### config.mk
export PLATFORM = ihp-sg13g2
export DESIGN_NAME = seq_detector_param
export DESIGN_NICKNAME = d
export VERILOG_FILES = /design/src/rtl/seq_detector_param.sv
export SDC_FILE = /design/constraint.sdc
export NUM_CORES = 1
export LEC_CHECK = 0
export BUFFER_PORTS_ARGS = -buffer_cell sg13g2_buf_2
export CORE_AREA = 18 18 81 84
export CTS_BUF_LIST = sg13g2_buf_4 sg13g2_buf_8
export DETAILED_ROUTE_END_ITERATION = 12
export DIE_AREA = 0 0 99 102
export MAX_ROUTING_LAYER = Metal4
export PLACE_DENSITY = 0.59
export SYNTH_ARGS = -nofsm -noshare
export SYNTH_HDL_FRONTEND = slang
export SYNTH_SLANG_ARGS = --single-unit
### constraint.sdc
create_clock -name clk -period 1.6 [get_ports clk]
set_clock_uncertainty 0.05 [all_clocks]
set_input_delay 0.16 -clock clk [delete_from_list [all_inputs] [get_ports clk]]
set_output_delay 0.16 -clock clk [all_outputs]
set_load 0.01 [all_outputs]
### src/rtl/seq_detector_param.sv
// Parametrised serial pattern detector: Moore FSM whose next-state table is derived from
// PATTERN at elaboration (KMP failure rule), with overlap select, clock enable and match counter.
module seq_detector_param #(
  parameter int                 PAT_LEN = 4,
  parameter logic [PAT_LEN-1:0] PATTERN = 4'b1001,
  parameter int                 CNT_W   = 8
) (
  input  logic             clk,
  input  logic             rst_n,
  input  logic             x,
  input  logic             en,
  input  logic             overlap,
  input  logic             clr_cnt,
  output logic             y,
  output logic [CNT_W-1:0] match_cnt,
  output logic             cnt_sat
);

  localparam int SW = $clog2(PAT_LEN + 1);
  localparam int NS = 1 << SW;

  localparam logic [SW-1:0] S0    = '0;
  localparam logic [SW-1:0] MATCH = SW'(PAT_LEN);

  if (PAT_LEN < 2 || PAT_LEN > 32) begin : g_bad_len
    $fatal(1, "seq_detector_param: PAT_LEN=%0d outside 2..32", PAT_LEN);
  end
  if (CNT_W < 1 || CNT_W > 32) begin : g_bad_cnt
    $fatal(1, "seq_detector_param: CNT_W=%0d outside 1..32", CNT_W);
  end

  // Next state from Sk on bit b: the history is the k-bit pattern prefix followed by b,
  // newest bit in position 0. Pick the longest suffix of that history that is also a
  // pattern prefix. For k=PAT_LEN this is the overlapping re-entry out of MATCH.
  function automatic logic [SW-1:0] kmp_next(input int k, input logic b);
    logic [32:0] h;
    logic [32:0] pre;
    logic [32:0] msk;
    int          lim;
    int          best;
    h    = ({1'b0, 32'(PATTERN)} >> (PAT_LEN - k)) << 1;
    h[0] = b;
    lim  = (k + 1 < PAT_LEN) ? k + 1 : PAT_LEN;
    best = 0;
    for (int j = 1; j <= lim; j++) begin
      msk = (33'd1 << j) - 33'd1;
      pre = ({1'b0, 32'(PATTERN)} >> (PAT_LEN - j)) & msk;
      if ((h & msk) == pre) best = j;
    end
    return SW'(best);
  endfunction

  function automatic logic [CNT_W-1:0] sat_inc(input logic [CNT_W-1:0] v);
    return (&v) ? v : v + CNT_W'(1);
  endfunction

  logic [SW-1:0] tab0 [NS];
  logic [SW-1:0] tab1 [NS];

  // Unreachable encodings above MATCH fall back to S0.
  for (genvar k = 0; k < NS; k++) begin : g_tab
    if (k <= PAT_LEN) begin : g_live
      localparam logic [SW-1:0] N0 = kmp_next(k, 1'b0);
      localparam logic [SW-1:0] N1 = kmp_next(k, 1'b1);
      assign tab0[k] = N0;
      assign tab1[k] = N1;
    end else begin : g_dead
      assign tab0[k] = S0;
      assign tab1[k] = S0;
    end
  end

  logic [SW-1:0]    state;
  logic [SW-1:0]    nxt_state;
  logic             hit;
  logic [CNT_W-1:0] cnt_nxt;

  always_comb begin
    nxt_state = state;
    if (en) begin
      if (state == MATCH && !overlap) nxt_state = x ? tab1[S0] : tab0[S0];
      else                            nxt_state = x ? tab1[state] : tab0[state];
    end
  end

  assign hit     = en & (nxt_state == MATCH);
  assign cnt_nxt = hit ? sat_inc(match_cnt) : match_cnt;

  always_ff @(posedge clk or negedge rst_n) begin
    if (!rst_n) begin
      state     <= S0;
      match_cnt <= '0;
      cnt_sat   <= 1'b0;
    end else begin
      state <= nxt_state;
      if (clr_cnt) begin
        match_cnt <= '0;
        cnt_sat   <= 1'b0;
      end else begin
        match_cnt <= cnt_nxt;
        cnt_sat   <= cnt_sat | (&cnt_nxt);
      end
    end
  end

  assign y = (state == MATCH);

endmodule

### Yosys cells after proc, flatten, opt, wreduce, memory -nomap -nowiden

Memories as Yosys holds them, arrays and structs flattened.
Cells that the tools add are included.

| storage, ports and cells | value |
|---|---|
| flip-flop bits (word level) | 12 |
| memory bits (read-only) | 48 |
| output and inout bits | 10 |
| logic and storage cells | 28 |
| memories | 2 |

Memory list:

| name | depth | width | rd ports | clocked after Yosys merged registers in | write ports | RTL line | source |
|---|---|---|---|---|---|---|---|
| (name not given) | 8 | 3 | 1 | 0 | 0 | 82 | `else nxt_state = x ? tab1[state] : tab0[state];` |
| (name not given) | 8 | 3 | 1 | 0 | 0 | 82 |  |

| cells by class | value |
|---|---|
| add/subtract/negate cells | 1 |
| $lt $le $gt $ge | 1 |
| equal/unequal tests | 2 |
| multiplexer cells | 12 |
| bitwise gates (word level) | 3 |
| reduce and logical (&&, ||, !) cells | 4 |

Operators with widths:

| cell | count |
|---|---|
| $mux W8 | 3 |
| $mux W3 | 7 |
| $reduce_and A8 Y1 | 2 |
| $add A8 B1 Y8 const B | 1 |
| $eq A3 B3 Y1 const B | 2 |
| $ge A4 B4 Y1 const B | 1 |
| $not A3 Y4 | 1 |
| $mux W1 | 2 |
| $and A1 B1 Y1 | 1 |
| $logic_and A1 B1 Y1 | 1 |
| $logic_not A1 Y1 | 1 |
| $or A1 B1 Y1 | 1 |

### Logic depth before layout (Yosys ltp)

Gate-level depths: netlist (run 1).

| depth | value |
|---|---|
| depth in word-level cells | 13 |
| depth in mapped cells | 5 |
| depth with buffers taken out | 4 |

### Least setup slack after synthesis (run 1)

No wires, ideal clock.

| timing path | value |
|---|---|
| path kind | register -> register |
| start point | register state[0] |
| end point | register match_cnt[6] |
| setup time | 0.138 ns |
| data arrival time | 0.893 ns |
| required time | 1.412 ns |
| path slack | 0.519 ns |
| cell stages (with the launch flop) | 6 |
| period minus slack after synthesis | 1.081 ns |
| cell sequence | dfrbpq_1 nand4_1 nor3_2 buf_8 nand3_1 a221oi_1 |

| on the way | value |
|---|---|
| cells in the longest elaborated chain, start to end | 11 |
| elaborated cells on any way between the ends | 16 |
| classes of those cells | 2 x eq/ne; 9 x mux; 2 x bitwise; 1 x reduce/logical; 2 x memory |

Ends and longest elaborated chain:

| what | RTL line | source |
|---|---|---|
| from (decl) | 73 | `logic [SW-1:0] state;` |
| from (signal assigned) | 95 | `state <= nxt_state;` |
| $not A3 Y4 (implied by the code) | 82 |  |
| $mem_v2 Z8 W3 | - |  |
| $mux W3 (implied by the code) (2 in series) | 82 |  |
| $mux W3 | 82 |  |
| $mux W3 | 81 | `if (state == MATCH && !overlap) nxt_state = x ? tab1[S0] : tab0[S0];` |
| $mux W3 * | 80 | `if (en) begin` |
| $eq A3 B3 Y1 * | 86 | `assign hit = en & (nxt_state == MATCH);` |
| $and A1 B1 Y1 * | 86 |  |
| $mux W8 * | 87 | `assign cnt_nxt = hit ? sat_inc(match_cnt) : match_cnt;` |
| $mux W8 * | 96 | `if (clr_cnt) begin` |
| to (signal assigned) | 100 | `match_cnt <= cnt_nxt;` |
| to (decl) | 15 | `output logic [CNT_W-1:0] match_cnt,` |

Mark *: on every way between the ends. The rest lies on a longest branch, timed or not. The select of a mux whose other input is x is not followed.

### Worst setup path after layout (run 1)

| timing path | value |
|---|---|
| start point | register state[0] |
| end point | register match_cnt[2] |

The elaborated chain is that of the path after synthesis.

==> results.toml, run 1 <==
[status]
status = "finished, final reports clean"

[pwr]
seqPwrFrac = 0.692
leakagePower_nw = 166
power.net_switching_mw = 0.123
swShare = 0.181
power_density_nw_per_um2 = 491
comb_power_share = 0.116
ir_worst_vdd_v = 0.00366
intPower_mw = 0.557
pwr-share-clk = 0.193

[critical_path]
crit_path_max_fanout = 7
start_kind = "flip-flop"
worstPathRequired_ps = 1610
crit_path_top_delay_cell = "nand4_1"
crit_type = "flip-flop to flip-flop"
ff2ff_setup_slack_ps = 320
cp.arrival_ps = 1290
cp-end-kind = "flip-flop"
worst_path_largest_cell_delay_ps = 250
crit_chain = "nand4_1 > nor3_2 > buf_1 > and4_1 > nor3_1"

[die]
dieArea_um2 = 10100
fp-row-count = 17
die_x_um = 99
n_tap_cell = 0
top_level_ports = 16
die_y_um = 102
core_um2 = 4010
start_util = 0.301

[final_layout]
seqCellArea_um2 = 588
syn2layout_area_growth_pct = 14.7
multi_input_area_um2 = 575
antenna_cells = 0
stdcell_area_um2 = 1390
nets = 101
drive_gt1_frac = 0.215
fill_cells = 279

[clock_network]
cts_sinks = 12
numCtsBuffers = 3
cts-root-buf = "buf_4"
post_cts_resized = 0
path_clk_slew_ps = 40
cts_buffer_depth = 2
post-cts-setup-buffers = 0
cts_hold_buf = 0
htree_levels = 1
cts_tree = "done"
clock_latency_ps = 170

[logic_synthesis]
synth_common_cells = "dfrbpq_1 (12), a21oi_1 (7), nand2b_1 (5), nand3_1 (5)"
syn_area_per_cell_um2 = 16.6
yosysTopAreaCell = "dfrbpq_1"
synth.most_common_cell = "dfrbpq_1"
synth_ff_type = "dfrbpq_1"
syn-cell-area_um2 = 1210
synth.ff_latch_count = 12
syn_inst = 73
yosys.area.top_type_share = 0.486
ys.warnings.count = 1
synth.distinct_cells = 21
syn_nets = 79
ys_top_cells_by_area = "dfrbpq_1 (49%), a21oi_1 (5.3%), and4_1 (4.8%)"
yosysSeqAreaShare = 0.486

[global_routing]
grt_overflow = 0
antenna_found_initial = 0
grt_max_degree = 9
grt_pass1_wl_um = 3720
track_usage = 0.0461
grt_pass1_vias = 624

[detailed_routing]
drt_iter0_drc = 25
vias_per_cell = 6.46
antenna_left = 0
dr.pass1.iters = 4
routed_wl_um = 2210
drc = 0
wl_per_cell_um = 23.7
via_count = 601

[sta]
rsz0062_at_grt = "false"
max_freq_mhz = 780
tightest_slew_ps = 245
drv_slew = 0
fin_tns_setup_ps = 0
setup-violations-final = 0
fin_crit_sh = 0.802
slew_headroom = 0.902
min_period_ps = 1280
hold_violations = 0
drv_fanout = 0

[place]
place_area_um2 = 1340
port_buffers = 15
place_hpwl_um = 1690
place.gp.congestion = 0.588

[flow_run]
maxCapViolations = 0

[worst_hold_path]
hold_path_class = "primary input to flip-flop"
## routing by layer
metal | GRT usage | wire [um] | up-vias
Metal1 | - | - | 321
Metal2 | 0.0842 | 1230 | 274
Metal3 | 0.0524 | 959 | 6
Metal4 | 0 | 14 | 0
Metal5 | - | 0 | -
## cell usage in the layout (no fill, tap or decap)
cell type	n
nor2_1	4
dfrbpq_1	12
a221oi_1	1
a21oi_1	7
buf_1	3
nand2b_1	5
and3_1	3
and4_1	4
inv_1	4
nor3_1	4
nand2_1	3
buf_2	15
nand3b_1	3
nand3_1	5
nor4_1	1
nor2b_1	1
buf_4	3
and4_2	1
nor3_2	1
nand4_1	4
and2_1	4
a21o_1	2
o21ai_1	3
## flip-flops by register name (all words and copies together) (netlist names)
name and cells:
state 3, cnt_sat 1, match_cnt 8
## metrics by stage
stage	utilization	setup WS, ps	cells	hold slack, ps	power [mW]
after floorplan	-	519	73	163	0.527
after global placement	0.335	364	90	223	0.555
after detailed placement	0.335	317	90	247	0.556
after CTS	0.346	331	93	70.9	0.689
after global routing	0.346	233	93	59.4	0.716
final	0.346	317	93	71.7	0.680
## power groups by stage
stage	Clock [mW]	Combinational (mW)	Sequential (mW)
2_1_floorplan	0	0.0564	0.471
3_5_place_dp	0	0.0792	0.477
6_report	0.131	0.0786	0.471
5_1_grt	0.153	0.0909	0.472
4_1_cts	0.139	0.0795	0.471
3_3_place_gp	0	0.0784	0.476
## kinds of logic after synthesis
family | synth area share
compound gates | 0.108
buf+inv | 0.0375
simple gates | 0.368
flops | 0.486
## layout make-up
cell class              count  area share
inverters                   4      0.0157
repair buffers             18       0.114
clock buffers               3      0.0314
flip-flops and latches     12       0.424
multi-input cells          56       0.415
## critical path: cells and delay by family (launching register included)
| kind | cells | cell delay (ps) |
|---|---|---|
| buffers and inverters | 1 | 180 |
| DFF | 1 | 240 |
| and+or+nand+nor | 4 | 690 |
## worst paths after layout
path / startpoint / to / cells past startpoint
worst min register to register: cnt_sat / cnt_sat / 2
max in group asynchronous: rst_n / match_cnt[4] / 2
worst max register to register: state[0] / match_cnt[2] / 5
worst min-delay path: clr_cnt / cnt_sat / 2
worst max-delay path: state[0] / match_cnt[2] / 5
min in group asynchronous: rst_n / match_cnt[7] / 1
Power figures use the tool's default switching activity.
==> inputs of run 2 (changes only) <==
--- a/config.mk
+++ b/config.mk
@@ -11,7 +11,7 @@
 export DETAILED_ROUTE_END_ITERATION = 12
 export DIE_AREA = 0 0 99 102
 export MAX_ROUTING_LAYER = Metal4
-export PLACE_DENSITY = 0.59
+export PLACE_DENSITY = 0.61
 export SYNTH_ARGS = -nofsm -noshare
 export SYNTH_HDL_FRONTEND = slang
 export SYNTH_SLANG_ARGS = --single-unit
==> constraint.sdc (replaced) <==
create_clock -name clk -period 1.13 [get_ports clk]
set_clock_uncertainty 0.05 [all_clocks]
set_input_delay 0.113 -clock clk [delete_from_list [all_inputs] [get_ports clk]]
set_output_delay 0.113 -clock clk [all_outputs]
set_load 0.01 [all_outputs]
==> run 2 against run 1 <==
Power increased by 44%. Sequential cell count unchanged. Final cell count increased by 8.6%. Global-route usage increased by 0.16 points. Critical path depth unchanged. Die area unchanged. Utilization increased by 1.9 points. Non-clock buffer count increased by 8. Count of clock-buffer cells in the layout unchanged. Highest routed layer unchanged.
==> results.toml, run 2 (synthesized netlist as in run 1, its figures left out) <==
[critical_path]
crit_type = "flip-flop to flip-flop"
worst_path_largest_cell_delay_ps = 190
cp.arrival_ps = 1030
crit_chain = "nand4_1 > nor3_2 > buf_2 > and4_1 > nor3_2"
worstPathRequired_ps = 1130
crit_path_max_fanout = 6
start_kind = "flip-flop"
crit_path_top_delay_cell = "dfrbpq_1"
path_common_cell = "nor3_2"
cp-end-kind = "flip-flop"

[clock_network]
cts_tree = "done"
cts-root-buf = "buf_4"
htree_levels = 1
cts_sinks = 12
numCtsBuffers = 3
clock_latency_ps = 170
cts_buffer_depth = 2
path_clk_slew_ps = 40

[sta]
rsz0062_at_grt = "true"
whs_ps = 6.31
fin_tns_setup_ps = 0
slew_headroom = 0.920
fin_crit_sh = 0.912
drv_fanout = 0
max_freq_mhz = 970
setup-violations-final = 0
drv_slew = 0
tightest_slew_ps = 201
min_period_ps = 1030
layout_setup_ws_ps = 99.5
hold_violations = 0

[final_layout]
final_common_cell = "buf_2"
final_util = 0.365
fin_cells = 101
reg_top3 = "match_cnt x8, state x3, cnt_sat x1"
nets = 109
drive_gt1_frac = 0.238
largest_register_ffs = 8
top_register = "match_cnt"
final_cell_mix = "buf_2 (17), dfrbpq_1 (12), buf_1 (9)"
syn2layout_area_growth_pct = 21.0
antenna_cells = 0

[status]
status = "finished, final reports clean"

[pwr]
ir_worst_vdd_v = 0.00361
power_density_nw_per_um2 = 671
leakagePower_nw = 164

[detailed_routing]
vias_per_cell = 6.33
wl_per_cell_um = 22.6
antenna_left = 0
drc = 0
routed_wl_um = 2280
dr.pass1.iters = 3
via_count = 639
drt_iter0_drc = 29

[worst_hold_path]
hold_path_class = "primary input to flip-flop"

[global_routing]
antenna_found_initial = 0
grt_pass1_wl_um = 3820
track_usage = 0.0477
grt_max_degree = 9
grt_pass1_vias = 640
grt_overflow = 0

[place]
port_buffers = 15
place.gp.congestion = 0.613
place_hpwl_um = 1740
post-place-ws_ps = 77.6
dp.cells = 97

[die]
die_y_um = 102
dieArea_um2 = 10100
fp-row-count = 17
core_um2 = 4010
n_tap_cell = 0
top_level_ports = 16
die_x_um = 99
start_util = 0.301

[flow_run]
maxCapViolations = 0
run 2: final timing paths:
path	from	to	slack [ps]	cells after the start
max in group asynchronous	rst_n	state[1]	670	2
min reg2reg	cnt_sat	cnt_sat	240	2
max reg2reg	state[1]	match_cnt[2]	100	5
max	state[1]	match_cnt[2]	100	5
min	clr_cnt	match_cnt[7]	6	2
min in group asynchronous	rst_n	match_cnt[7]	130	1
run 2: power by group:
part,switching (mW),internal [mW]
Clock,0.0847,0.0976
Combinational,0.0784,0.0728
Sequential,0.0186,0.629
Total,0.182,0.799
run 2: through the flow:
step	cell area [um2]	power, mW
2_1_floorplan	1210	0.746
3_3_place_gp	1390	0.797
3_5_place_dp	1390	0.803
4_1_cts	1440	0.982
5_1_grt	1460	1.03
6_report	1460	0.981
run 2: cell type report:
cell class | count | area [um2]
timing repair buffer | 26 | 220
fill | 262 | 2550
inverter | 4 | 21.8
multi-input combinational | 56 | 590
sequential | 12 | 588
clock buffer | 3 | 43.5
run 2: layer usage:
layer / vias up / part of all wire / wire length [um] / track usage
Metal4: 0 / 0.015 / 35 / 0
Metal5: - / 0 / 0 / -
Metal2: 295 / 0.56 / 1270 / 0.0874
Metal3: 9 / 0.43 / 972 / 0.0539
Metal1: 335 / - / - / -
run 2: repair_timing:
action                                  in CTS  in global routing
setup buffers                                0                  1
resized for setup                            0                  4
hold buffers                                 0                  0
endpoints found under the setup margin       0                  3
run 2: worst max-delay path: cells and delay by family, from the launching register on:
family / cells / cell delay (ps)
flops: 1 / 190
simple gates: 4 / 520
buf+inv: 1 / 140
==> inputs of run 3 (changes only) <==
--- a/config.mk
+++ b/config.mk
@@ -6,12 +6,13 @@
 export NUM_CORES = 1
 export LEC_CHECK = 0
 export BUFFER_PORTS_ARGS = -buffer_cell sg13g2_buf_2
-export CORE_AREA = 18 18 81 84
+export CORE_AREA = 24 24 87 90
 export CTS_BUF_LIST = sg13g2_buf_4 sg13g2_buf_8
 export DETAILED_ROUTE_END_ITERATION = 12
-export DIE_AREA = 0 0 99 102
+export DIE_AREA = 0 0 111 114
 export MAX_ROUTING_LAYER = Metal4
 export PLACE_DENSITY = 0.61
+export SETUP_SLACK_MARGIN = 0.2
 export SYNTH_ARGS = -nofsm -noshare
 export SYNTH_HDL_FRONTEND = slang
 export SYNTH_SLANG_ARGS = --single-unit
==> run 3 against run 2 <==
Power rose by 2.1%. Setup slack got worse by 7.3 ps. Via count is 0.78% lower. Critical path type unchanged. Critical endpoint is now match_cnt[3]. Largest cell class is now sequential cells. Largest power group unchanged. Highest routed layer unchanged.
==> results.toml, run 3 (synthesized netlist as in run 1, its figures left out) <==
[status]
status = "finished, final reports clean"

[final_layout]
largest_register_ffs = 8
nets = 111
final_common_cell = "buf_2"
syn2layout_area_growth_pct = 23.6
final_util = 0.393
reg_top3 = "match_cnt x8, state x3, cnt_sat x1"
drive_gt1_frac = 0.279
antenna_cells = 0
final_cell_mix = "buf_2 (18), buf_1 (10), dfrbpq_1 (9)"
fin_cells = 104
top_register = "match_cnt"

[worst_hold_path]
min_delay_path_depth = 2
hold_path_class = "primary input to flip-flop"
min-delay-start = "clr_cnt"
worstHoldEndpoint = "match_cnt[2]"

[sta]
tightest_slew_ps = 180
drv_fanout = 0
fin_tns_setup_ps = 0
drv_slew = 0
slew_headroom = 0.928
rsz0062_at_grt = "true"
layout_setup_ws_ps = 92.2
setup-violations-final = 0
max_freq_mhz = 964
min_period_ps = 1040
hold_violations = 0
fin_crit_sh = 0.918

[detailed_routing]
wl_per_cell_um = 23.6
via_count = 634
antenna_left = 0
vias_per_cell = 6.10
routed_wl_um = 2460
drt_iter0_drc = 43
drc = 0
drt-metal2-wl_um = 1370
dr.pass1.iters = 4
metal3WireLength_um = 1040
wl_metal4_um = 45

[critical_path]
crit_type = "flip-flop to flip-flop"
crit_start = "state[1]"
r2r_end = "match_cnt[3]"
reg2reg_depth = 6
cp-end-kind = "flip-flop"
crit_path_max_fanout = 7
worstReg2RegStart = "state[1]"
start_kind = "flip-flop"
worstPathRequired_ps = 1130
cp.arrival_ps = 1040
ff2ff_setup_slack_ps = 90

[global_routing]
track_usage = 0.0401
grt_max_degree = 9
grt_pass1_vias = 634
antenna_found_initial = 0
grt_pass1_wl_um = 4060
grt_overflow = 0

[clock_network]
numCtsBuffers = 3
path_clk_slew_ps = 50
cts_tree = "done"
cts_hold_buf = 0
cts_sinks = 12
htree_levels = 1
cts-root-buf = "buf_4"
clock_latency_ps = 170
cts_buffer_depth = 2

[pwr]
seqPwrFrac = 0.650
leakagePower_nw = 149
intPower_mw = 0.812
pwr-share-clk = 0.190
power.net_switching_mw = 0.189
swShare = 0.189
ir_worst_vdd_v = 0.00409
power_density_nw_per_um2 = 671
comb_power_share = 0.160

[place]
place.gp.congestion = 0.612
port_buffers = 15
post-place-ws_ps = 59.6
place_hpwl_um = 1900
dp.cells = 96

[die]
core_um2 = 3800
dieArea_um2 = 12700
top_level_ports = 16
n_tap_cell = 0
start_util = 0.318
die_x_um = 111
fp-row-count = 16
die_y_um = 114

[flow_run]
maxCapViolations = 0
[run 3: cell types whose count changed in the layout (fill, tap and decap cells not counted), sizes merged]
cell,before,now
buf,29,31
inv,4,5
[run 3: cell type report]
cell class	instances	area (um2)
multi-input cells	56	593
clock buffers	3	43.5
fillers	253	2310
flip-flops and latches	12	593
inverters	4	21.8
clock inverters	1	5.44
repair buffers	28	236
[run 3: critical path: stages (launching register included)]
cell and delay [ps]:
dfrbpq_2 190, nand4_1 110, buf_2 110, nor3_2 110, buf_2 140, and4_1 160, nor3_1 40
[run 3: worst max path at each step]
| stage | to | cells past startpoint | slack, ps |
|---|---|---|---|
| 2_1_floorplan | match_cnt[6] | 5 | 60 |
| 4_1_cts | match_cnt[3] | 6 | 120 |
| 3_5_place_dp | match_cnt[7] | 5 | 60 |
| 3_3_place_gp | match_cnt[4] | 4 | 90 |
| 6_report | match_cnt[3] | 6 | 90 |
| 5_1_grt | match_cnt[2] | 6 | 4 |
[run 3: layer usage]
metal   share of wire  track usage
Metal5              0            -
Metal4          0.018            0
Metal3           0.42       0.0418
Metal2           0.56       0.0779
[run 3: metrics by stage]
step / power, mW / hold slack [ps] / cell area (um2)
floorplan: 0.753 / 116 / 1210
global placement: 0.800 / 191 / 1390
detailed placement: 0.802 / 193 / 1390
CTS: 1.01 / 9.50 / 1460
global route: 1.05 / 14.1 / 1490
finish: 1.00 / 16.6 / 1490
[run 3: timing repair]
item / 4_1_cts / 5_1_grt
gates resized for setup: 3 / 2
pin swaps: 4 / 10
setup endpoints to repair: 10 / 10
setup buffers: 2 / 2
[run 3: power by group through the flow]
stage,registers [mW],clock network (mW),logic (mW)
finish,0.651,0.190,0.160
floorplan,0.672,0,0.0807
CTS,0.650,0.199,0.156
global placement,0.666,0,0.135
global route,0.653,0.213,0.181
detailed placement,0.670,0,0.132
